The PDK used here is IHP SG13G2 with a modified .lib file: the timing, capacitance and power values were changed, while the .lef, .gds and wire RC files are unchanged. All results below are for the modified .lib, and differ from what the original PDK gives.

[config.mk]
export PLATFORM = ihp-sg13g2
export DESIGN_NAME = alu_arbiter
export DESIGN_NICKNAME = d
export VERILOG_FILES = /design/src/rtl/alu_arbiter.sv
export SDC_FILE = /design/constraint.sdc
export NUM_CORES = 1
export LEC_CHECK = 0
export ABC_AREA = 1
export BUFFER_PORTS_ARGS = -buffer_cell sg13g2_buf_1
export CORE_ASPECT_RATIO = 0.8
export CORE_MARGIN = 20
export CORE_UTILIZATION = 55
export CTS_CLUSTER_SIZE = 4
export DETAILED_ROUTE_END_ITERATION = 8
export LIB_FILES = /design/modified/sg13g2_stdcell_typ_1p20V_25C.lib
export PLACE_DENSITY = 0.95
export SLEW_MARGIN = 20
export SYNTH_ARGS = -nofsm -noshare
export SYNTH_HDL_FRONTEND = slang
export SYNTH_SLANG_ARGS = --single-unit
[constraint.sdc]
create_clock -name Clk -period 5.6 [get_ports Clk]
set_input_delay 1.12 -clock Clk [delete_from_list [all_inputs] [get_ports Clk]]
set_output_delay 1.12 -clock Clk [all_outputs]
set_load 0.05 [all_outputs]
[src/rtl/alu_arbiter.sv]
// alu_arbiter: shares one 32-bit ALU between two requesters.
// Each operation goes IDLE -> EXEC -> RESP. The arbiter issues the operands and
// op code from registers, captures the result and flags one settle cycle later,
// and holds them on the response port until RspAck.
// Optional feature macro: ALU_ARB_RR_EN. When it is defined, a round-robin
// pointer picks the winner when both requesters ask at once. When it is
// undefined, requester 0 always wins.
module alu_arbiter (
  input  logic        Clk,
  input  logic        Rst,
  input  logic        Req0,
  input  logic        Req1,
  input  logic [31:0] A0,
  input  logic [31:0] B0,
  input  logic [31:0] A1,
  input  logic [31:0] B1,
  input  logic [2:0]  Op0,
  input  logic [2:0]  Op1,
  output logic        Gnt0,
  output logic        Gnt1,
  output logic [31:0] AluA,
  output logic [31:0] AluB,
  output logic [2:0]  AluOp,
  input  logic [31:0] AluR,
  input  logic        AluC,
  input  logic        AluV,
  input  logic        AluZ,
  output logic        RspValid,
  input  logic        RspAck,
  output logic        RspId,
  output logic [31:0] RspR,
  output logic        RspC,
  output logic        RspV,
  output logic        RspZ,
  output logic        Busy
);

  typedef enum logic [1:0] {
    ST_IDLE = 2'd0,
    ST_EXEC = 2'd1,
    ST_RESP = 2'd2
  } state_t;

  state_t      r_state;
  state_t      w_next_state;
  logic        w_gnt0;
  logic        w_gnt1;
  logic        w_xfer;
  logic        w_prefer1;

  logic [31:0] r_alu_a;
  logic [31:0] r_alu_b;
  logic [2:0]  r_alu_op;
  logic        r_rsp_valid;
  logic        r_rsp_id;
  logic [31:0] r_rsp_r;
  logic        r_rsp_c;
  logic        r_rsp_v;
  logic        r_rsp_z;

`ifdef ALU_ARB_RR_EN
  // r_ptr = 1 means requester 1 is preferred on the next simultaneous request.
  logic r_ptr;

  // Round-robin pointer: after each grant, point at the requester that was not granted.
  always_ff @(posedge Clk or posedge Rst) begin
    if (Rst) begin
      r_ptr <= 1'b0;
    end else if (w_xfer) begin
      r_ptr <= w_gnt0;
    end else begin
      r_ptr <= r_ptr;
    end
  end

  assign w_prefer1 = r_ptr;
`else
  assign w_prefer1 = 1'b0;
`endif

  assign w_xfer = w_gnt0 | w_gnt1;

  // Grant decode: combinational from the requests and the state only, and forced low during reset.
  always_comb begin
    w_gnt0 = 1'b0;
    w_gnt1 = 1'b0;
    if (!Rst && (r_state == ST_IDLE)) begin
      if (Req0 && Req1) begin
        w_gnt0 = ~w_prefer1;
        w_gnt1 = w_prefer1;
      end else begin
        w_gnt0 = Req0;
        w_gnt1 = Req1;
      end
    end else begin
      w_gnt0 = 1'b0;
      w_gnt1 = 1'b0;
    end
  end

  // Next-state logic for the IDLE -> EXEC -> RESP operation sequence.
  always_comb begin
    w_next_state = r_state;
    case (r_state)
      ST_IDLE: begin
        if (w_xfer) begin
          w_next_state = ST_EXEC;
        end else begin
          w_next_state = ST_IDLE;
        end
      end
      ST_EXEC: begin
        w_next_state = ST_RESP;
      end
      ST_RESP: begin
        if (RspAck) begin
          w_next_state = ST_IDLE;
        end else begin
          w_next_state = ST_RESP;
        end
      end
      default: begin
        w_next_state = ST_IDLE;
      end
    endcase
  end

  // State register.
  always_ff @(posedge Clk or posedge Rst) begin
    if (Rst) begin
      r_state <= ST_IDLE;
    end else begin
      r_state <= w_next_state;
    end
  end

  // Operand/op issue registers: load on a transfer and hold the last issued values otherwise.
  always_ff @(posedge Clk or posedge Rst) begin
    if (Rst) begin
      r_alu_a  <= 32'd0;
      r_alu_b  <= 32'd0;
      r_alu_op <= 3'd0;
      r_rsp_id <= 1'b0;
    end else if (w_xfer) begin
      r_alu_a  <= w_gnt1 ? A1  : A0;
      r_alu_b  <= w_gnt1 ? B1  : B0;
      r_alu_op <= w_gnt1 ? Op1 : Op0;
      r_rsp_id <= w_gnt1;
    end else begin
      r_alu_a  <= r_alu_a;
      r_alu_b  <= r_alu_b;
      r_alu_op <= r_alu_op;
      r_rsp_id <= r_rsp_id;
    end
  end

  // Response capture: sample the ALU at the end of EXEC, and drop valid when the response is acknowledged.
  always_ff @(posedge Clk or posedge Rst) begin
    if (Rst) begin
      r_rsp_valid <= 1'b0;
      r_rsp_r     <= 32'd0;
      r_rsp_c     <= 1'b0;
      r_rsp_v     <= 1'b0;
      r_rsp_z     <= 1'b0;
    end else if (r_state == ST_EXEC) begin
      r_rsp_valid <= 1'b1;
      r_rsp_r     <= AluR;
      r_rsp_c     <= AluC;
      r_rsp_v     <= AluV;
      r_rsp_z     <= AluZ;
    end else if ((r_state == ST_RESP) && RspAck) begin
      r_rsp_valid <= 1'b0;
      r_rsp_r     <= r_rsp_r;
      r_rsp_c     <= r_rsp_c;
      r_rsp_v     <= r_rsp_v;
      r_rsp_z     <= r_rsp_z;
    end else begin
      r_rsp_valid <= r_rsp_valid;
      r_rsp_r     <= r_rsp_r;
      r_rsp_c     <= r_rsp_c;
      r_rsp_v     <= r_rsp_v;
      r_rsp_z     <= r_rsp_z;
    end
  end

  assign Gnt0     = w_gnt0;
  assign Gnt1     = w_gnt1;
  assign AluA     = r_alu_a;
  assign AluB     = r_alu_b;
  assign AluOp    = r_alu_op;
  assign RspValid = r_rsp_valid;
  assign RspId    = r_rsp_id;
  assign RspR     = r_rsp_r;
  assign RspC     = r_rsp_c;
  assign RspV     = r_rsp_v;
  assign RspZ     = r_rsp_z;
  assign Busy     = (r_state != ST_IDLE);

endmodule

[ihp-sg13g2_excerpts/config.mk]
# Some lines of ihp-sg13g2/config.mk
# The design's config.mk overrides what is set with ?=.
export DONT_USE_CELLS += \
sg13g2_lgcp_1 \
sg13g2_sighold \
sg13g2_slgcp_1 \
sg13g2_dfrbp_2
export IO_PLACER_V ?= Metal2
export IO_PLACER_H ?= Metal3
export MIN_ROUTING_LAYER    ?= Metal2
export MAX_ROUTING_LAYER    ?= Metal5
[ihp-sg13g2_excerpts/tech.lef]
# Some lines of ihp-sg13g2/lef/sg13g2_tech.lef
LAYER Metal2
  TYPE ROUTING ;
  DIRECTION VERTICAL ;
  PITCH 0.48 ;
  WIDTH 0.20 ;
END Metal2
LAYER Metal3
  TYPE ROUTING ;
  DIRECTION HORIZONTAL ;
  PITCH 0.42 ;
  WIDTH 0.20 ;
END Metal3
LAYER Metal4
  TYPE ROUTING ;
  DIRECTION VERTICAL ;
  PITCH 0.48 ;
  WIDTH 0.20 ;
END Metal4
LAYER Metal5
  TYPE ROUTING ;
  DIRECTION HORIZONTAL ;
  PITCH 0.42 ;
  WIDTH 0.20 ;
END Metal5
# Some lines of ihp-sg13g2/lef/sg13g2_stdcell.lef
SITE CoreSite
  CLASS CORE ;
  SIZE 0.48 BY 3.78 ;
END CoreSite
[ihp-sg13g2_excerpts/setRC.tcl]
# Some lines of ihp-sg13g2/setRC.tcl
# Resistance in kohm and capacitance in pF, per um of wire. Final timing uses extracted values instead.
set_layer_rc -layer Metal2 -resistance 2.53519E-03 -capacitance 1.69121E-04
set_layer_rc -layer Metal3 -resistance 1.54329E-03 -capacitance 1.82832E-04
set_layer_rc -layer Metal4 -resistance 6.31424E-04 -capacitance 1.66454E-04
set_layer_rc -layer Metal5 -resistance 6.84051E-04 -capacitance 8.57431E-05
set_wire_rc -signal -resistance 2.07259E-03 -capacitance 1.73072E-04
set_wire_rc -clock -resistance 2.48603E-03 -capacitance 1.44812E-04
[ihp-sg13g2_excerpts/modified/cells.lib]
/* modified .lib (not the original values) */
/* Excerpt of the modified library that the flow read. It holds, for a selection of cell families,
   the type with the most total area after synthesis of the first run. It also covers part of the
   worst setup path after layout of the first run. Some of that path's arcs have their delay table,
   with only the index points near the path's slews and loads. Further tables are examples, with
   their first few index points only. Everything else is left out. */
/* /design/modified/sg13g2_stdcell_typ_1p20V_25C.lib (modified) */
library (sg13g2_stdcell_typ_1p20V_25C) {
  delay_model : table_lookup;
  capacitive_load_unit (1,pf);
  leakage_power_unit : "1pW";
  time_unit : "1ns";
  voltage_unit : "1V";
  nom_voltage : 1.2;
  power_lut_template (POWER_7x7ds1) {
    variable_1 : input_transition_time;
    variable_2 : total_output_net_capacitance;
  }
  lu_table_template (TIMING_DELAY_7x7ds1) {
    variable_1 : input_net_transition;
    variable_2 : total_output_net_capacitance;
  }
  power_lut_template (passive_POWER_7x1ds1) {
    variable_1 : input_transition_time;
  }
  cell (sg13g2_a21oi_1) {
    area : 9.072;
    cell_leakage_power : 92.7264;
    pin (Y) {
      direction : "output";
      function : "!((A1*A2)+B1)";
      max_capacitance : 0.3;
      timing () {
        related_pin : "A1";
        timing_sense : negative_unate;
        timing_type : combinational;
        cell_rise (TIMING_DELAY_7x7ds1) {
          index_1 ("0.0186, 0.0966");
          index_2 ("0.001, 0.0234, 0.039");
          values ( \
            "0.0628597, 0.239462, 0.360106", \
            "0.0973481, 0.282957, 0.404169" \
          );
        }
      }
    }
    pin (A1) {
      direction : "input";
      capacitance : 0.00265225;
    }
    pin (A2) {
      direction : "input";
      capacitance : 0.00268355;
    }
    pin (B1) {
      direction : "input";
      capacitance : 0.0025329;
    }
  }
  cell (sg13g2_buf_1) {
    area : 7.2576;
    pin (X) {
      direction : "output";
      function : "A";
      max_capacitance : 0.3;
      timing () {
        related_pin : "A";
        timing_sense : positive_unate;
        timing_type : combinational;
        cell_rise (TIMING_DELAY_7x7ds1) {
          index_1 ("0.0186, 0.0966");
          index_2 ("0.039, 0.0648");
          values ( \
            "0.208147, 0.302373", \
            "0.252666, 0.346744" \
          );
        }
      }
    }
    pin (A) {
      direction : "input";
      capacitance : 0.00219549;
    }
  }
  cell (sg13g2_buf_8) {
    area : 23.5872;
    cell_leakage_power : 471.029;
    pin (X) {
      direction : "output";
      function : "A";
      max_capacitance : 2.4;
    }
    pin (A) {
      direction : "input";
      capacitance : 0.00830881;
    }
  }
  cell (sg13g2_dfrbpq_1) {
    area : 48.9888;
    cell_leakage_power : 352.256;
    pin (Q) {
      direction : "output";
      function : "IQ";
      max_capacitance : 0.3;
      timing () {
        related_pin : "CLK";
        timing_sense : non_unate;
        timing_type : rising_edge;
        cell_rise (TIMING_DELAY_7x7ds1) {
          index_1 ("0.0186, 0.0966, 0.174");
          index_2 ("0.001, 0.0234, 0.039");
          values ( \
            "0.176633, 0.250358, 0.299305", \
            "0.219088, 0.293463, 0.342541", \
            "0.248094, 0.322332, 0.371398" \
          );
        }
      }
    }
    pin (CLK) {
      direction : "input";
      capacitance : 0.00315744;
      internal_power () {
        rise_power (passive_POWER_7x1ds1) {
          index_1 ("0.0186, 0.0966");
          values ( \
            "0.00817463, 0.00788877" \
          );
        }
      }
    }
    pin (D) {
      direction : "input";
      capacitance : 0.00161837;
    }
    pin (RESET_B) {
      direction : "input";
      capacitance : 0.00579879;
    }
    ff (IQ,IQN) {
      clear : "RESET_B'";
      clocked_on : "CLK";
      next_state : "D";
    }
  }
  cell (sg13g2_inv_1) {
    area : 5.4432;
    cell_leakage_power : 63.0032;
    pin (Y) {
      direction : "output";
      function : "!(A)";
      max_capacitance : 0.3;
      timing () {
        related_pin : "A";
        timing_sense : negative_unate;
        timing_type : combinational;
        cell_rise (TIMING_DELAY_7x7ds1) {
          index_1 ("0.0186, 0.0966, 0.174");
          index_2 ("0.001, 0.0234");
          values ( \
            "0.0310527, 0.128194", \
            "0.0601484, 0.192342", \
            "0.0746835, 0.243155" \
          );
        }
      }
      internal_power () {
        related_pin : "A";
        rise_power (POWER_7x7ds1) {
          index_1 ("0.0186, 0.0966");
          index_2 ("0.001, 0.0234");
          values ( \
            "0.00126025, 0.0016206", \
            "0.00125987, 0.00142001" \
          );
        }
      }
    }
    pin (A) {
      direction : "input";
      capacitance : 0.00275275;
    }
  }
  cell (sg13g2_mux2_1) {
    area : 18.144;
    cell_leakage_power : 219.242;
    pin (X) {
      direction : "output";
      function : "(!S*A0)+(S*A1)";
      max_capacitance : 0.3;
      timing () {
        related_pin : "A0";
        timing_sense : positive_unate;
        timing_type : combinational;
        cell_rise (TIMING_DELAY_7x7ds1) {
          index_1 ("0.0186, 0.0966");
          index_2 ("0.001, 0.0234, 0.039");
          values ( \
            "0.108867, 0.206182, 0.267351", \
            "0.157805, 0.255578, 0.31688" \
          );
        }
      }
    }
    pin (A0) {
      direction : "input";
      capacitance : 0.00300299;
    }
    pin (A1) {
      direction : "input";
      capacitance : 0.00311538;
    }
    pin (S) {
      direction : "input";
      capacitance : 0.00545433;
    }
  }
  cell (sg13g2_nand2b_1) {
    area : 9.072;
    cell_leakage_power : 111.898;
    pin (Y) {
      direction : "output";
      function : "!(!A_N*B)";
      max_capacitance : 0.3;
    }
    pin (A_N) {
      direction : "input";
      capacitance : 0.00237671;
    }
    pin (B) {
      direction : "input";
      capacitance : 0.00320689;
    }
  }
  cell (sg13g2_nand3_1) {
    area : 9.072;
    pin (Y) {
      direction : "output";
      function : "!(A*B*C)";
      max_capacitance : 0.3;
      timing () {
        related_pin : "A";
        timing_sense : negative_unate;
        timing_type : combinational;
        cell_fall (TIMING_DELAY_7x7ds1) {
          index_1 ("0.0966, 0.174");
          index_2 ("0.001, 0.0234");
          values ( \
            "0.090941, 0.284376", \
            "0.112179, 0.330551" \
          );
        }
      }
    }
    pin (A) {
      direction : "input";
      capacitance : 0.00305256;
    }
    pin (B) {
      direction : "input";
      capacitance : 0.00319006;
    }
    pin (C) {
      direction : "input";
      capacitance : 0.00315792;
    }
  }
  cell (sg13g2_nor2b_1) {
    area : 9.072;
    cell_leakage_power : 100.299;
    pin (Y) {
      direction : "output";
      function : "!(A+!B_N)";
      max_capacitance : 0.3;
      internal_power () {
        related_pin : "B_N";
        rise_power (POWER_7x7ds1) {
          index_1 ("0.0186, 0.0966");
          index_2 ("0.001, 0.0234, 0.039");
          values ( \
            "0.00571925, 0.00593849, 0.00592284", \
            "0.00558866, 0.00586928, 0.00599208" \
          );
        }
      }
    }
    pin (A) {
      direction : "input";
      capacitance : 0.0032743;
    }
    pin (B_N) {
      direction : "input";
      capacitance : 0.00253784;
    }
  }
  cell (sg13g2_nor3_2) {
    area : 16.3296;
    pin (Y) {
      direction : "output";
      function : "!(A+B+C)";
      max_capacitance : 0.6;
      timing () {
        related_pin : "A";
        timing_sense : negative_unate;
        timing_type : combinational;
        cell_rise (TIMING_DELAY_7x7ds1) {
          index_1 ("0.0186, 0.0966, 0.174");
          index_2 ("0.001, 0.0468");
          values ( \
            "0.0628384, 0.247062", \
            "0.0854014, 0.271684", \
            "0.0987975, 0.291247" \
          );
        }
      }
    }
    pin (A) {
      direction : "input";
      capacitance : 0.00645085;
    }
    pin (B) {
      direction : "input";
      capacitance : 0.00644202;
    }
    pin (C) {
      direction : "input";
      capacitance : 0.00624047;
    }
  }
  cell (sg13g2_o21ai_1) {
    area : 9.072;
    cell_leakage_power : 121.574;
    pin (Y) {
      direction : "output";
      function : "!((A1+A2)*B1)";
      max_capacitance : 0.3;
      timing () {
        related_pin : "A1";
        timing_sense : negative_unate;
        timing_type : combinational;
        cell_rise (TIMING_DELAY_7x7ds1) {
          index_1 ("0.0186, 0.0966");
          index_2 ("0.001, 0.0234, 0.039");
          values ( \
            "0.0701836, 0.234808, 0.347533", \
            "0.100116, 0.268834, 0.381856" \
          );
        }
      }
    }
    pin (A1) {
      direction : "input";
      capacitance : 0.00441673;
    }
    pin (A2) {
      direction : "input";
      capacitance : 0.00437619;
    }
    pin (B1) {
      direction : "input";
      capacitance : 0.00420462;
    }
  }
}
Results with the modified .lib:
Use of the excerpt's cells after synthesis of the first run
{"cell": "dfrbpq_1", "count": 106, "area_um2": 5192.8}
{"cell": "nor2b_1", "count": 136, "area_um2": 1233.8}
{"cell": "inv_1", "count": 141, "area_um2": 767.5}
{"cell": "mux2_1", "count": 35, "area_um2": 635.0}
{"cell": "nand2b_1", "count": 67, "area_um2": 607.8}
{"cell": "buf_8", "count": 12, "area_um2": 283.0}
{"cell": "buf_1", "count": 13, "area_um2": 94.3}
{"cell": "a21oi_1", "count": 2, "area_um2": 18.1}
{"cell": "o21ai_1", "count": 2, "area_um2": 18.1}
{"cell": "nor3_2", "count": 1, "area_um2": 16.3}
{"cell": "nand3_1", "count": 1, "area_um2": 9.1}
{"cell": "types not in the excerpt (11)", "count": 231, "area_um2": 2618.2}
{"cell": "total", "count": 747, "area_um2": 11494.2}

Slew, load and delay along the final worst setup path of the first run
Loads are pin plus wire capacitance. Wire resistance can move a delay away from a plain table lookup.
{"block": "layout_path_start", "kind": "in2out", "input_arrival_ns": 1.1200}
{"cell": "buf_1", "arc": "A to X", "edges": "fall to fall", "input_wire_delay_ns": 0.0001, "in_slew_ns": 0.0002, "load_pF": 0.0132, "cell_delay_ns": 0.0980, "out_arrival_ns": 1.2182}
{"cell": "nor3_2", "arc": "A to Y", "edges": "fall to rise", "input_wire_delay_ns": 0.0000, "in_slew_ns": 0.0640, "load_pF": 0.0135, "cell_delay_ns": 0.1263, "out_arrival_ns": 1.3445}
{"cell": "nand3_1", "arc": "A to Y", "edges": "rise to fall", "input_wire_delay_ns": 0.0002, "in_slew_ns": 0.1113, "load_pF": 0.0084, "cell_delay_ns": 0.1601, "out_arrival_ns": 1.5048}
{"cell": "inv_1", "arc": "A to Y", "edges": "fall to rise", "input_wire_delay_ns": 0.0000, "in_slew_ns": 0.1330, "load_pF": 0.0027, "cell_delay_ns": 0.0785, "out_arrival_ns": 1.5834}
{"cell": "buf_1", "arc": "A to X", "edges": "rise to rise", "input_wire_delay_ns": 0.0000, "in_slew_ns": 0.0612, "load_pF": 0.0576, "cell_delay_ns": 0.2990, "out_arrival_ns": 1.8824}
{"block": "layout_path_end", "arrival_time_ns": 1.8845, "required_ns": 4.4800, "setup_slack_ns": 2.5955}

Results with the modified .lib:
==> results of run 1 <==
area by class of cell:
| type | count | area (um2) |
|---|---|---|
| Inverter | 144 | 793 |
| Timing Repair Buffer | 368 | 2670 |
| Clock buffer | 23 | 836 |
| Sequential cell | 106 | 5190 |
| Fill cell | 934 | 5960 |
| Multi-Input combinational cell | 449 | 4660 |
stage by stage:
step	util [%]	setup slack [ns]	instance area, um2	hold WS [ns]	power [uW]
2_1_floorplan	-	1.11	11500	0.421	2250
3_3_place_gp	66.2	2.41	13300	0.349	2490
3_5_place_dp	66.2	2.27	13300	0.358	2540
4_1_cts	70.4	2.58	14200	0.373	3110
5_1_grt	70.4	2.45	14200	0.397	3240
6_report	70.4	2.60	14200	0.371	3090
cell usage in the layout, fill, tap and decap left out, drive strengths merged:
| cell | netlist | layout |
|---|---|---|
| a21oi | 2 | 2 |
| buf | 48 | 391 |
| dfrbpq | 106 | 106 |
| inv | 144 | 144 |
| mux2 | 35 | 35 |
| nand2 | 69 | 69 |
| nand2b | 67 | 67 |
| nand3 | 1 | 1 |
| nor2 | 69 | 69 |
| nor2b | 136 | 136 |
| nor3 | 1 | 1 |
| nor4 | 67 | 67 |
| o21ai | 2 | 2 |
worst register-to-register path: cells and delay by family, from the launching register on:
family | cells | stage delay (ns)
and+or+nand+nor | 5 | 0.31
DFF | 1 | 0.27
buffers and inverters | 7 | 1.56
layer usage:
metal	routed length, um	GRT usage [%]	vias to the layer above	part of all wire (%)
Metal1	-	-	3028	-
Metal2	15100	28.3	2589	53
Metal3	12700	17.4	174	44
Metal4	888	0.145	10	3.1
Metal5	23	0	-	0.080
sequential cells by signal, summed over array words and instances (netlist names):
signal	cells
AluA	32
AluB	32
AluOp	3
RspC	1
RspId	1
RspR	32
RspV	1
RspValid	1
RspZ	1
r_state	2
power by group through the flow:
stage	Sequential [uW]	Clock [uW]	Combinational, uW
floorplan	1760	0	491
global placement	1220	0	1270
detailed placement	1230	0	1300
CTS	1230	564	1310
global route	1250	593	1390
finish	1230	557	1300
worst max-delay path by stage:
stage / end / cells after the start / from
after floorplan: Gnt0 / 4 / Rst
after global placement: AluA[29] / 7 / Rst
after detailed placement: AluA[3] / 13 / Req0
after CTS: Gnt1 / 5 / Rst
after global routing: AluA[6] / 13 / Req0
final: Gnt1 / 5 / Rst
kinds of logic after synthesis:
| family | count (synthesis) |
|---|---|
| DFF | 106 |
| AOI/OAI and AO/OA | 4 |
| muxes | 35 |
| buffers and inverters | 192 |
| and+or+nand+nor | 410 |
==> impl_results.md, run 1 <==
* TritonRoute pass-1 iters at 5
* First-pass GRT wire length at approximately 43 mm
* Clock slew at reported path FFs at 0.04 ns
* Post-Synthesis Cells at ~750
* Share of cells above drive strength 1 at under 10%
* Die Wd at between 200 and 250 um
* HP Class: flip-flop to flip-flop
* Outcome: finished, violations left
* Die ar. at 34,100 um2
* Internal Power at ~1800 uW
* Tightest Pin Transition at approximately 0.36 ns
* CP cell instances: buf_1 > nor3_2 > nand3_1 > inv_1 > buf_1
* Hold Buf Count CTS at 0
* Clock Sinks at ~110
* Register area share after synthesis at between 40% and 50%
* GRT overflow at 0
* Crit Reg-Reg Endpoint: AluA[29]
* Syn avg cell area at around 15 um2
* GRT Resource Usage Total at between 10% and 20%
* Fin Clk Skew at between 0.007 and 0.008 ns
* DRT Wirelength at 28.7 mm
* Worst stage delay on the critical path at approximately 0.3 ns
* IO buf count at 280
* # Taps at 0
* Yosys cell types at 22
* Final setup viols at 0
* Failing checks: max-fanout violations
* Relative slew slack at a little under nine tenths
* Simple logic cell fraction of the synthesized area at 34.7%
* Via-to-Cell Ratio at ~5.3
* Via count at 5,801
* Leak at ~0.50 uW
* Sequential power share at approximately two fifths
* Crit path arrival time at between 1.5 and 2 ns
* Main combinational cell family by area after synthesis: simple AND/OR/NAND/NOR gates
* Crit path launch type: input pin
* XOR/XNOR share of the synthesized area at 0%
* Routed wire per std cell at 26.3 um
* Register-to-Register Setup Slack at 3.32 ns
* Io pins at between 200 and 300
* Reg2reg path depth at 12
* Synth-to-Final Area Change at 23.1%
* Cell area after synthesis at 11,500 um2
* Pwr dens at roughly 220 nW/um2
* Initial Util at a little under three fifths
* Worst r2r src: r_state[0]
* Worst-path fanout max at 2
* Placed cells at approximately 1,100
* Hold Crit Start: RspId
* #FFs+latches synth at approximately 110
* Switching part of the total at around two fifths
* H-tree Lvls at 4
* Worst Hold End: RspId
* Root buf cell: buf_8
* Final #Nets at about 1,300
* Part of the cycle the worst path needs at 53.7%
* Top cells by count, synth: inv_1 (141), nor2b_1 (136), dfrbpq_1 (106)
* CTS Buf Count at 17
* Top post-synthesis cells by area: dfrbpq_1 (45%), nor2b_1 (11%), inv_1 (6.7%)
* Setup TNS at 0 ns
* Later-pin clock latency in the skew report at about 0.4 ns
* Primary FF master, synth: dfrbpq_1
* Clock share of power at 18.0%
* Multiplexer share of the synthesized area at under 10%
* Final hold violations at 0
* Initial antenna violation count at 0
* VDD IR max at about 1600 uV
* Worst path bufs/invs at 3
* Max_cap viols at 0
* Compound-Gate Fraction of Synth Area at less than 1%
* Post-route insts no fill at approximately 1,100
* Antenna viol nets, final at 0
* Number of global-route vias before repair at 5,954
* Req. time, crit path at between 4 and 5 ns
* RSZ-0062 raised after global routing: no
* P_sw at ~1300 uW
* GP Congestion at ~0.62
* Cts repair resizes at 0
* Worst Setup End Kind: output pin
* Core Area at about 20,000 um2
* 1st-iter DRT viols at 335
* Fin. max-slew vios at 0
* Antenna cells at 0
* Fmax achieved at 333 MHz
* Kind of critical path: input pin to output pin
* Minimum clock period after layout at about 3.0 ns
* Ys Warns at 1
* Pins over their fanout limit at 1
* Synth area leader: dfrbpq_1
* Post-synth top area share at a little under half
* Syn Nets at between 900 and 1,000
* Most common cell in the netlist: inv_1
* Largest net degree at the start of global routing at 17
* Combinational Power Share at 42.1%
* Row count at 33
* Post-CTS setup buffer count at 0
* Largest delay share family, worst path: buffers and inverters
* Placed wire-length estimate at around 24 mm
* Die H at ~170 um
* Hold Path Depth at 2
* CP max stage cell: buf_1
* Drt drc at 0
* Critical Path Most Common Cell: buf_1
* TritonCTS clock tree: built
* CTS Buffer Depth at 2
Power figures use the tool's default switching activity.
==> run 2: changes to the inputs <==
--- a/config.mk
+++ b/config.mk
@@ -9,11 +9,11 @@
 export BUFFER_PORTS_ARGS = -buffer_cell sg13g2_buf_1
 export CORE_ASPECT_RATIO = 0.8
 export CORE_MARGIN = 20
-export CORE_UTILIZATION = 55
+export CORE_UTILIZATION = 46
 export CTS_CLUSTER_SIZE = 4
 export DETAILED_ROUTE_END_ITERATION = 8
 export LIB_FILES = /design/modified/sg13g2_stdcell_typ_1p20V_25C.lib
-export PLACE_DENSITY = 0.95
+export PLACE_DENSITY = 0.87
 export SLEW_MARGIN = 20
 export SYNTH_ARGS = -nofsm -noshare
 export SYNTH_HDL_FRONTEND = slang
==> constraint.sdc (replaced) <==
create_clock -name Clk -period 2.5 [get_ports Clk]
set_input_delay 0.5 -clock Clk [delete_from_list [all_inputs] [get_ports Clk]]
set_output_delay 0.5 -clock Clk [all_outputs]
set_load 0.05 [all_outputs]
Results with the modified .lib:
==> impl_results.md, run 2 (synthesized netlist as in run 1, its figures left out) <==
* TritonCTS clock tree: built (unchanged)
* Pwr dens at 483 nW/um2 (was 218 nW/um2)
* Leak at 0.795 uW (was 0.500 uW)
* H-tree Lvls at 4 (unchanged)
* Row count at 36 (was 33)
* Clock share of power at 18.2% (was 18.0%)
* Combinational Power Share at 42.3% (was 42.1%)
* 1st-iter DRT viols at 242 (was 335)
* Crit path launch type: flip-flop (was input pin)
* Metal4 wire length at 502 um (was 888 um)
* Failing checks: max-fanout violations (unchanged)
* GP Congestion at 0.624 (was 0.622)
* Final #Nets at 1,269 (was 1,260)
* Kind of critical path: flip-flop to output pin (was input pin to output pin)
* Io pins at 281 (unchanged)
* Max_cap viols at 0 (unchanged)
* Fin. max-slew vios at 0 (unchanged)
* Post-CTS setup buffer count at 0 (unchanged)
* IO buf count at 280 (unchanged)
* CTS Buffer Depth at 2 (unchanged)
* Via-to-Cell Ratio at 5.06 (was 5.32)
* Worst r2r src: r_state[0] (unchanged)
* Pins over their fanout limit at 1 (unchanged)
* Via count at 5,556 (was 5,801)
* Hold Slack at 0.358 ns (was 0.371 ns)
* Final hold violations at 0 (unchanged)
* DRT Wirelength at 27.9 mm (was 28.7 mm)
* Antenna cells at 0 (unchanged)
* Filler cells at 1,250 (was 934)
* Root buf cell: buf_8 (unchanged)
* Worst stage delay on the critical path at 0.29 ns (was 0.30 ns)
* Drt drc at 0 (unchanged)
* TritonRoute pass-1 iters at 5 (unchanged)
* Routed wire per std cell at 25.4 um (was 26.3 um)
* Worst-path fanout max at 4 (was 2)
* Synth-to-Final Area Change at 24.2% (was 23.1%)
* Worst Setup End Kind: output pin (unchanged)
* Share of cells above drive strength 1 at 9.46% (was 8.90%)
* Cts repair resizes at 0 (unchanged)
* Hold Crit Start: AluR[4] (was RspId)
* Hold Buf Count CTS at 0 (unchanged)
* Worst path bufs/invs at 2 (was 3)
* Commonest non-fill, non-tap cell in the layout: buf_1 (unchanged)
* Clock slew at reported path FFs at 0.04 ns (about the same)
* Internal Power at 4020 uW (was 1790 uW)
* Setup TNS at 0 ns (unchanged)
* RSZ-0062 raised after global routing: no (unchanged)
* CP cell instances: nor3_2 > nand3_1 > inv_1 > buf_1 (was buf_1 > nor3_2 > nand3_1 > inv_1 > buf_1)
* Clock Sinks at 106 (unchanged)
* Req. time, crit path at 2.00 ns (was 4.48 ns)
* Switching part of the total at 41.6% (was 42.0%)
* Minimum clock period after layout at about 1.8 ns
* HP Class: input pin to flip-flop (was flip-flop to flip-flop)
* Placed wire-length estimate at 23.6 mm (was 23.7 mm)
* Tightest Pin Transition at 0.357 ns (about the same)
* First-pass GRT wire length at 42.8 mm (was 43.0 mm)
* Die Wd at 217 um (was 202 um)
* Outcome: finished, violations left (unchanged)
* CTS Buf Count at 17 (unchanged)
* Wire length on Metal2 at 14.5 mm (was 15.1 mm)
* GRT Resource Usage Total at 9.46% (was 11.1%)
* Final setup viols at 0 (unchanged)
* GRT overflow at 0 (unchanged)
* Sequential power share at 39.6% (was 39.8%)
* Initial Util at 47.9% (was 57.1%)
* Core Area at 24,000 um2 (was 20,100 um2)
* CP max stage cell: buf_1 (unchanged)
* Relative slew slack at 85.8% (about the same)
* Metal3 wire len at 12.8 mm (was 12.7 mm)
* # Taps at 0 (unchanged)
* Fin Clk Skew at 0.00820 ns (was 0.00770 ns)
* Fmax achieved at between 500 and 600 MHz
* Part of the cycle the worst path needs at 73.2%
* Initial antenna violation count at 0 (unchanged)
* Largest net degree at the start of global routing at 17 (unchanged)
* Crit path arrival time at 1.33 ns (was 1.88 ns)
* Number of global-route vias before repair at 6,037 (was 5,954)
* P_sw at 2870 uW (was 1300 uW)
* Most frequent cells in the layout: buf_1 (370), inv_1 (141), nor2b_1 (136) (was buf_1 (368), inv_1 (141), nor2b_1 (136))
* Die H at 181 um (was 169 um)
* Later-pin clock latency in the skew report at 0.40 ns (about the same)
* Antenna viol nets, final at 0 (unchanged)
* Worst setup path start: r_state[0] (was Rst)
* Die ar. at 39,300 um2 (was 34,100 um2)
* VDD IR max at 4750 uV (was 1550 uV)
* Largest delay share family, worst path: buffers and inverters (unchanged)
run 2: cell count changes in the layout (fill, tap and decap cells not counted):
cell,before,now
buf_4,6,8
buf_8,1,3
inv_4,1,2
buf_2,0,3
buf_1,368,370
inv_2,2,1
run 2: layer usage:
layer / global-route usage [%] / up-vias / part of all wire [%]
Metal1: - / 3056 / -
Metal2: 23.4 / 2396 / 52
Metal3: 15.3 / 104 / 46
Metal4: 0.0673 / 0 / 1.8
Metal5: 0 / - / 0
run 2: final cells by class:
type	instances	area [um2]	area share [%]
clock buffers	23	836	5.86
inverters	144	797	5.58
multi-input cells	449	4660	32.7
flip-flops and latches	106	5190	36.4
repair buffers	377	2790	19.5
run 2: power by group through the flow:
stage                     Sequential [uW]  Combinational (uW)  Clock, uW
final                                2730                2910       1250
after global routing                 2790                3130       1350
after CTS                            2740                2950       1280
after detailed placement             2750                2940          0
after global placement               2720                2900          0
after floorplan                      3930                1100          0
run 2: through the flow:
stage / area [um2] / std cells / worst slack (ns) / util (%) / total power [uW]
2_1_floorplan: 11500 / 747 / 0.00521 / - / 5030
3_3_place_gp: 13400 / 1076 / 0.516 / 56.1 / 5610
3_5_place_dp: 13400 / 1076 / 0.370 / 56.1 / 5690
4_1_cts: 14300 / 1099 / 0.622 / 59.6 / 6970
5_1_grt: 14300 / 1099 / 0.505 / 59.6 / 7260
6_report: 14300 / 1099 / 0.670 / 59.6 / 6900
run 2: worst paths after layout:
| check | to | slack [ns] | cells after the start |
|---|---|---|---|
| max | Gnt1 | 0.67 | 4 |
| min | RspR[4] | 0.36 | 2 |
| max reg2reg | AluB[23] | 0.98 | 10 |
| min reg2reg | RspId | 0.37 | 2 |
| max in group asynchronous | RspR[10] | 0.97 | 5 |
| min in group asynchronous | r_state[1] | 0.65 | 3 |
run 2: worst reg2reg max path, stage by stage, from the launching register on:
cell,delay [ns]
dfrbpq_1,0.25
nor3_2,0.15
o21ai_1,0.13
buf_8,0.15
buf_1,0.18
buf_1,0.26
nor2b_1,0.09
inv_1,0.06
nor2_1,0.06
nor2b_1,0.04
inv_1,0.04
==> run 3: changes to the inputs <==
--- a/config.mk
+++ b/config.mk
@@ -5,15 +5,15 @@
 export SDC_FILE = /design/constraint.sdc
 export NUM_CORES = 1
 export LEC_CHECK = 0
-export ABC_AREA = 1
+export ABC_AREA = 0
 export BUFFER_PORTS_ARGS = -buffer_cell sg13g2_buf_1
 export CORE_ASPECT_RATIO = 0.8
 export CORE_MARGIN = 20
-export CORE_UTILIZATION = 46
+export CORE_UTILIZATION = 48
 export CTS_CLUSTER_SIZE = 4
 export DETAILED_ROUTE_END_ITERATION = 8
 export LIB_FILES = /design/modified/sg13g2_stdcell_typ_1p20V_25C.lib
-export PLACE_DENSITY = 0.87
+export PLACE_DENSITY = 0.91
 export SLEW_MARGIN = 20
 export SYNTH_ARGS = -nofsm -noshare
 export SYNTH_HDL_FRONTEND = slang
==> constraint.sdc (replaced) <==
create_clock -name Clk -period 1.9 [get_ports Clk]
set_input_delay 0.38 -clock Clk [delete_from_list [all_inputs] [get_ports Clk]]
set_output_delay 0.38 -clock Clk [all_outputs]
set_load 0.05 [all_outputs]
Results with the modified .lib:
==> impl_results.md, run 3 <==
* 1st-iter DRT viols at 406 (was 242)
* HP Class: input pin to flip-flop (unchanged)
* Syn avg cell area at 18.9 um2 (was 15.4 um2)
* Minimum clock period after layout at approximately 1.8 ns
* TritonCTS clock tree: built (unchanged)
* Top cells by count, synth: nand3_1 (134), dfrbpq_1 (106), nand4_1 (67), o21ai_1 (67), mux2_1 (35) (was inv_1 (141), nor2b_1 (136), dfrbpq_1 (106))
* Crit path arrival time at 1.40 ns (was 1.33 ns)
* Relative slew slack at 85.9% (was 85.8%)
* Die ar. at 32,100 um2 (was 39,300 um2)
* Crit path launch type: flip-flop (unchanged)
* #FFs+latches synth at 106 (unchanged)
* Die Wd at 195 um (was 217 um)
* Outcome: finished, violations left (unchanged)
* # Taps at 0 (unchanged)
* XOR/XNOR share of the synthesized area at 0% (unchanged)
* Post-synth top area share at 55.9% (was 45.2%)
* CP max stage cell: dfrbpq_1 (was buf_1)
* Kind of critical path: flip-flop to output pin (unchanged)
* VDD IR max at 6650 uV (was 4750 uV)
* Multiplexer share of the synthesized area at 6.84% (was 5.52%)
* Compound-Gate Fraction of Synth Area at 6.84% (was 0.316%)
* Number of global-route vias before repair at 5,403 (was 6,037)
* CP cell instances: or3_1 > buf_2 > nor2_2 > buf_8 (was nor3_2 > nand3_1 > inv_1 > buf_1)
* Initial antenna violation count at 0 (unchanged)
* Initial Util at 49.5% (was 47.9%)
* Top post-synthesis cells by area: dfrbpq_1 (56%), nand3_1 (13%), nand4_1 (7.9%) (was dfrbpq_1 (45%), nor2b_1 (11%), inv_1 (6.7%))
* Row count at 32 (was 36)
* Pwr dens at 672 nW/um2 (was 483 nW/um2)
* Main combinational cell family by area after synthesis: simple AND/OR/NAND/NOR gates (unchanged)
* Hold Path Depth at 2 (unchanged)
* Fin Clk Skew at 0.00921 ns (was 0.00820 ns)
* CTS Buf Count at 17 (unchanged)
* Largest delay share family, worst path: simple AND/OR/NAND/NOR gates (was buffers and inverters)
* Cell Area, Placed at 11,600 um2 (was 13,400 um2)
* Io pins at 281 (unchanged)
* Synth area leader: dfrbpq_1 (unchanged)
* Fin. max-slew vios at 0 (unchanged)
* Tightest Pin Transition at 0.355 ns (was 0.357 ns)
* GRT Resource Usage Total at 11.0% (was 9.46%)
* Pins over their fanout limit at 1 (unchanged)
* Final setup viols at 0 (unchanged)
* Simple logic cell fraction of the synthesized area at 22.2% (was 34.7%)
* Syn Nets at 664 (was 921)
* Leak at 0.527 uW (was 0.795 uW)
* CTS Buffer Depth at 2 (unchanged)
* GRT overflow at 0 (unchanged)
* Routed wire per std cell at 31.9 um (was 25.4 um)
* Worst Setup End Kind: output pin (unchanged)
* Final worst setup slack at 0.123 ns (was 0.670 ns)
* Final hold violations at 0 (unchanged)
* Worst stage delay on the critical path at 0.28 ns (was 0.29 ns)
* GP Congestion at 0.642 (was 0.624)
* Primary FF master, synth: dfrbpq_1 (unchanged)
* Cell area after synthesis at 9280 um2 (was 11,500 um2)
* Tot Pwr at 8380 uW (was 6900 uW)
* Most frequent cells in the layout: buf_1 (354), nand3_1 (134), dfrbpq_1 (106) (was buf_1 (370), inv_1 (141), nor2b_1 (136))
* Yosys cell types at 21 (was 22)
* Clock slew at reported path FFs at 0.04 ns (about the same)
* Post-route insts no fill at 847 (was 1,099)
* Via count at 5,235 (was 5,556)
* Max_cap viols at 0 (unchanged)
* Largest net degree at the start of global routing at 17 (unchanged)
* Worst path bufs/invs at 2 (unchanged)
* Fmax achieved at about 560 MHz
* First-pass GRT wire length at 39.8 mm (was 42.8 mm)
* Setup TNS at 0 ns (unchanged)
* Post-route cell area at 12,500 um2 (was 14,300 um2)
* Placed cells at 824 (was 1,076)
* Req. time, crit path at 1.52 ns (was 2.00 ns)
* Drt drc at 0 (unchanged)
* TritonRoute pass-1 iters at 5 (unchanged)
* Post-Synthesis Cells at 490 (was 747)
* Failing checks: max-fanout violations (unchanged)
* Root buf cell: buf_8 (unchanged)
* WP depth at 4 (unchanged)
* Final #Nets at 1,017 (was 1,269)
* DRT Wirelength at 27.0 mm (was 27.9 mm)
* Synth-to-Final Area Change at 34.4% (was 24.2%)
* Antenna cells at 0 (unchanged)
* Clock Sinks at 106 (unchanged)
* Share of cells above drive strength 1 at 7.91% (was 9.46%)
* Worst-path fanout max at 7 (was 4)
* Filler cells at 885 (was 1,250)
* H-tree Lvls at 4 (unchanged)
* Die H at 164 um (was 181 um)
* Core Area at 18,800 um2 (was 24,000 um2)
* Later-pin clock latency in the skew report at 0.39 ns (was 0.40 ns)
* IO buf count at 280 (unchanged)
* Ys Warns at 1 (unchanged)
* Commonest non-fill, non-tap cell in the layout: buf_1 (unchanged)
* Via-to-Cell Ratio at 6.18 (was 5.06)
* RSZ-0062 raised after global routing: no (unchanged)
* Antenna viol nets, final at 0 (unchanged)
* Reg2reg path depth at 5 (was 10)
* Pre-CTS setup slack at 0.137 ns (was 0.370 ns)
* Placed wire-length estimate at 22.5 mm (was 23.6 mm)
* Register-to-Register Setup Slack at 0.22 ns (was 0.98 ns)
* Part of the cycle the worst path needs at a little over 90%
* Most common cell in the netlist: nand3_1 (was inv_1)
* Register area share after synthesis at 55.9% (was 45.2%)
-- run 3: cell types whose count changed in the layout (fill, tap and decap cells not counted), sizes merged, moves of 65 or more --
cell / previous run / this run
inv: 144 / 6
nor2b: 136 / 2
nand3: 1 / 134
nand2: 69 / 2
nand2b: 67 / 0
nand4: 0 / 67
nor4: 67 / 0
o21ai: 2 / 67
-- run 3: worst paths after layout --
| check | from | to |
|---|---|---|
| setup / recovery | r_state[1] | Gnt0 |
| hold / removal | AluR[6] | RspR[6] |
| setup reg to reg | r_state[1] | AluA[17] |
| hold reg to reg | RspId | RspId |
| max in group asynchronous | Rst | RspR[15] |
| min in group asynchronous | Rst | AluA[1] |
-- run 3: logic make-up (layout without fill, tap and decap cells) --
logic type	Yosys count	count (layout)
AND/OR/NAND/NOR	214	214
flip-flops	106	106
AO/OA/AOI/OAI	70	70
buffers and inverters	65	422
multiplexers	35	35
-- run 3: metal layers --
layer   up-vias  routed length, um  part of all wire (%)  global-route usage, %
Metal1     2618                  -                     -                      -
Metal2     2378              13900                    51                   28.4
Metal3      236              11600                    43                   16.7
Metal4        3               1490                   5.5                  0.415
Metal5        -                 12                 0.044                      0
-- run 3: cell type report --
class                   instances  area [um2]  area share, %
flip-flops and latches        106        5190           41.6
inverters                       6        39.9          0.320
multi-input cells             319        3340           26.8
clock buffers                  23         836           6.71
repair buffers                393        3070           24.6
-- run 3: timing repair --
item / 4_1_cts / 5_1_grt
hold endpoints to repair: 0 / 0
setup buffers: 0 / 0
setup endpoints to repair: 0 / 1
resized for setup: 0 / 1
hold buffers: 0 / 0
-- run 3: power by group --
part | internal [uW] | switching, uW | total (uW)
sequential | 3160 | 354 | 3520
combinational | 714 | 2510 | 3230
clock | 969 | 668 | 1640
-- run 3: metrics by stage --
| step | utilization (%) | hold slack [ns] |
|---|---|---|
| CTS | 66.5 | 0.220 |
| detailed placement | 62.0 | 0.363 |
| finish | 66.5 | 0.240 |
| global placement | 62.0 | 0.354 |
| global route | 66.5 | 0.211 |
| floorplan | - | 0.423 |
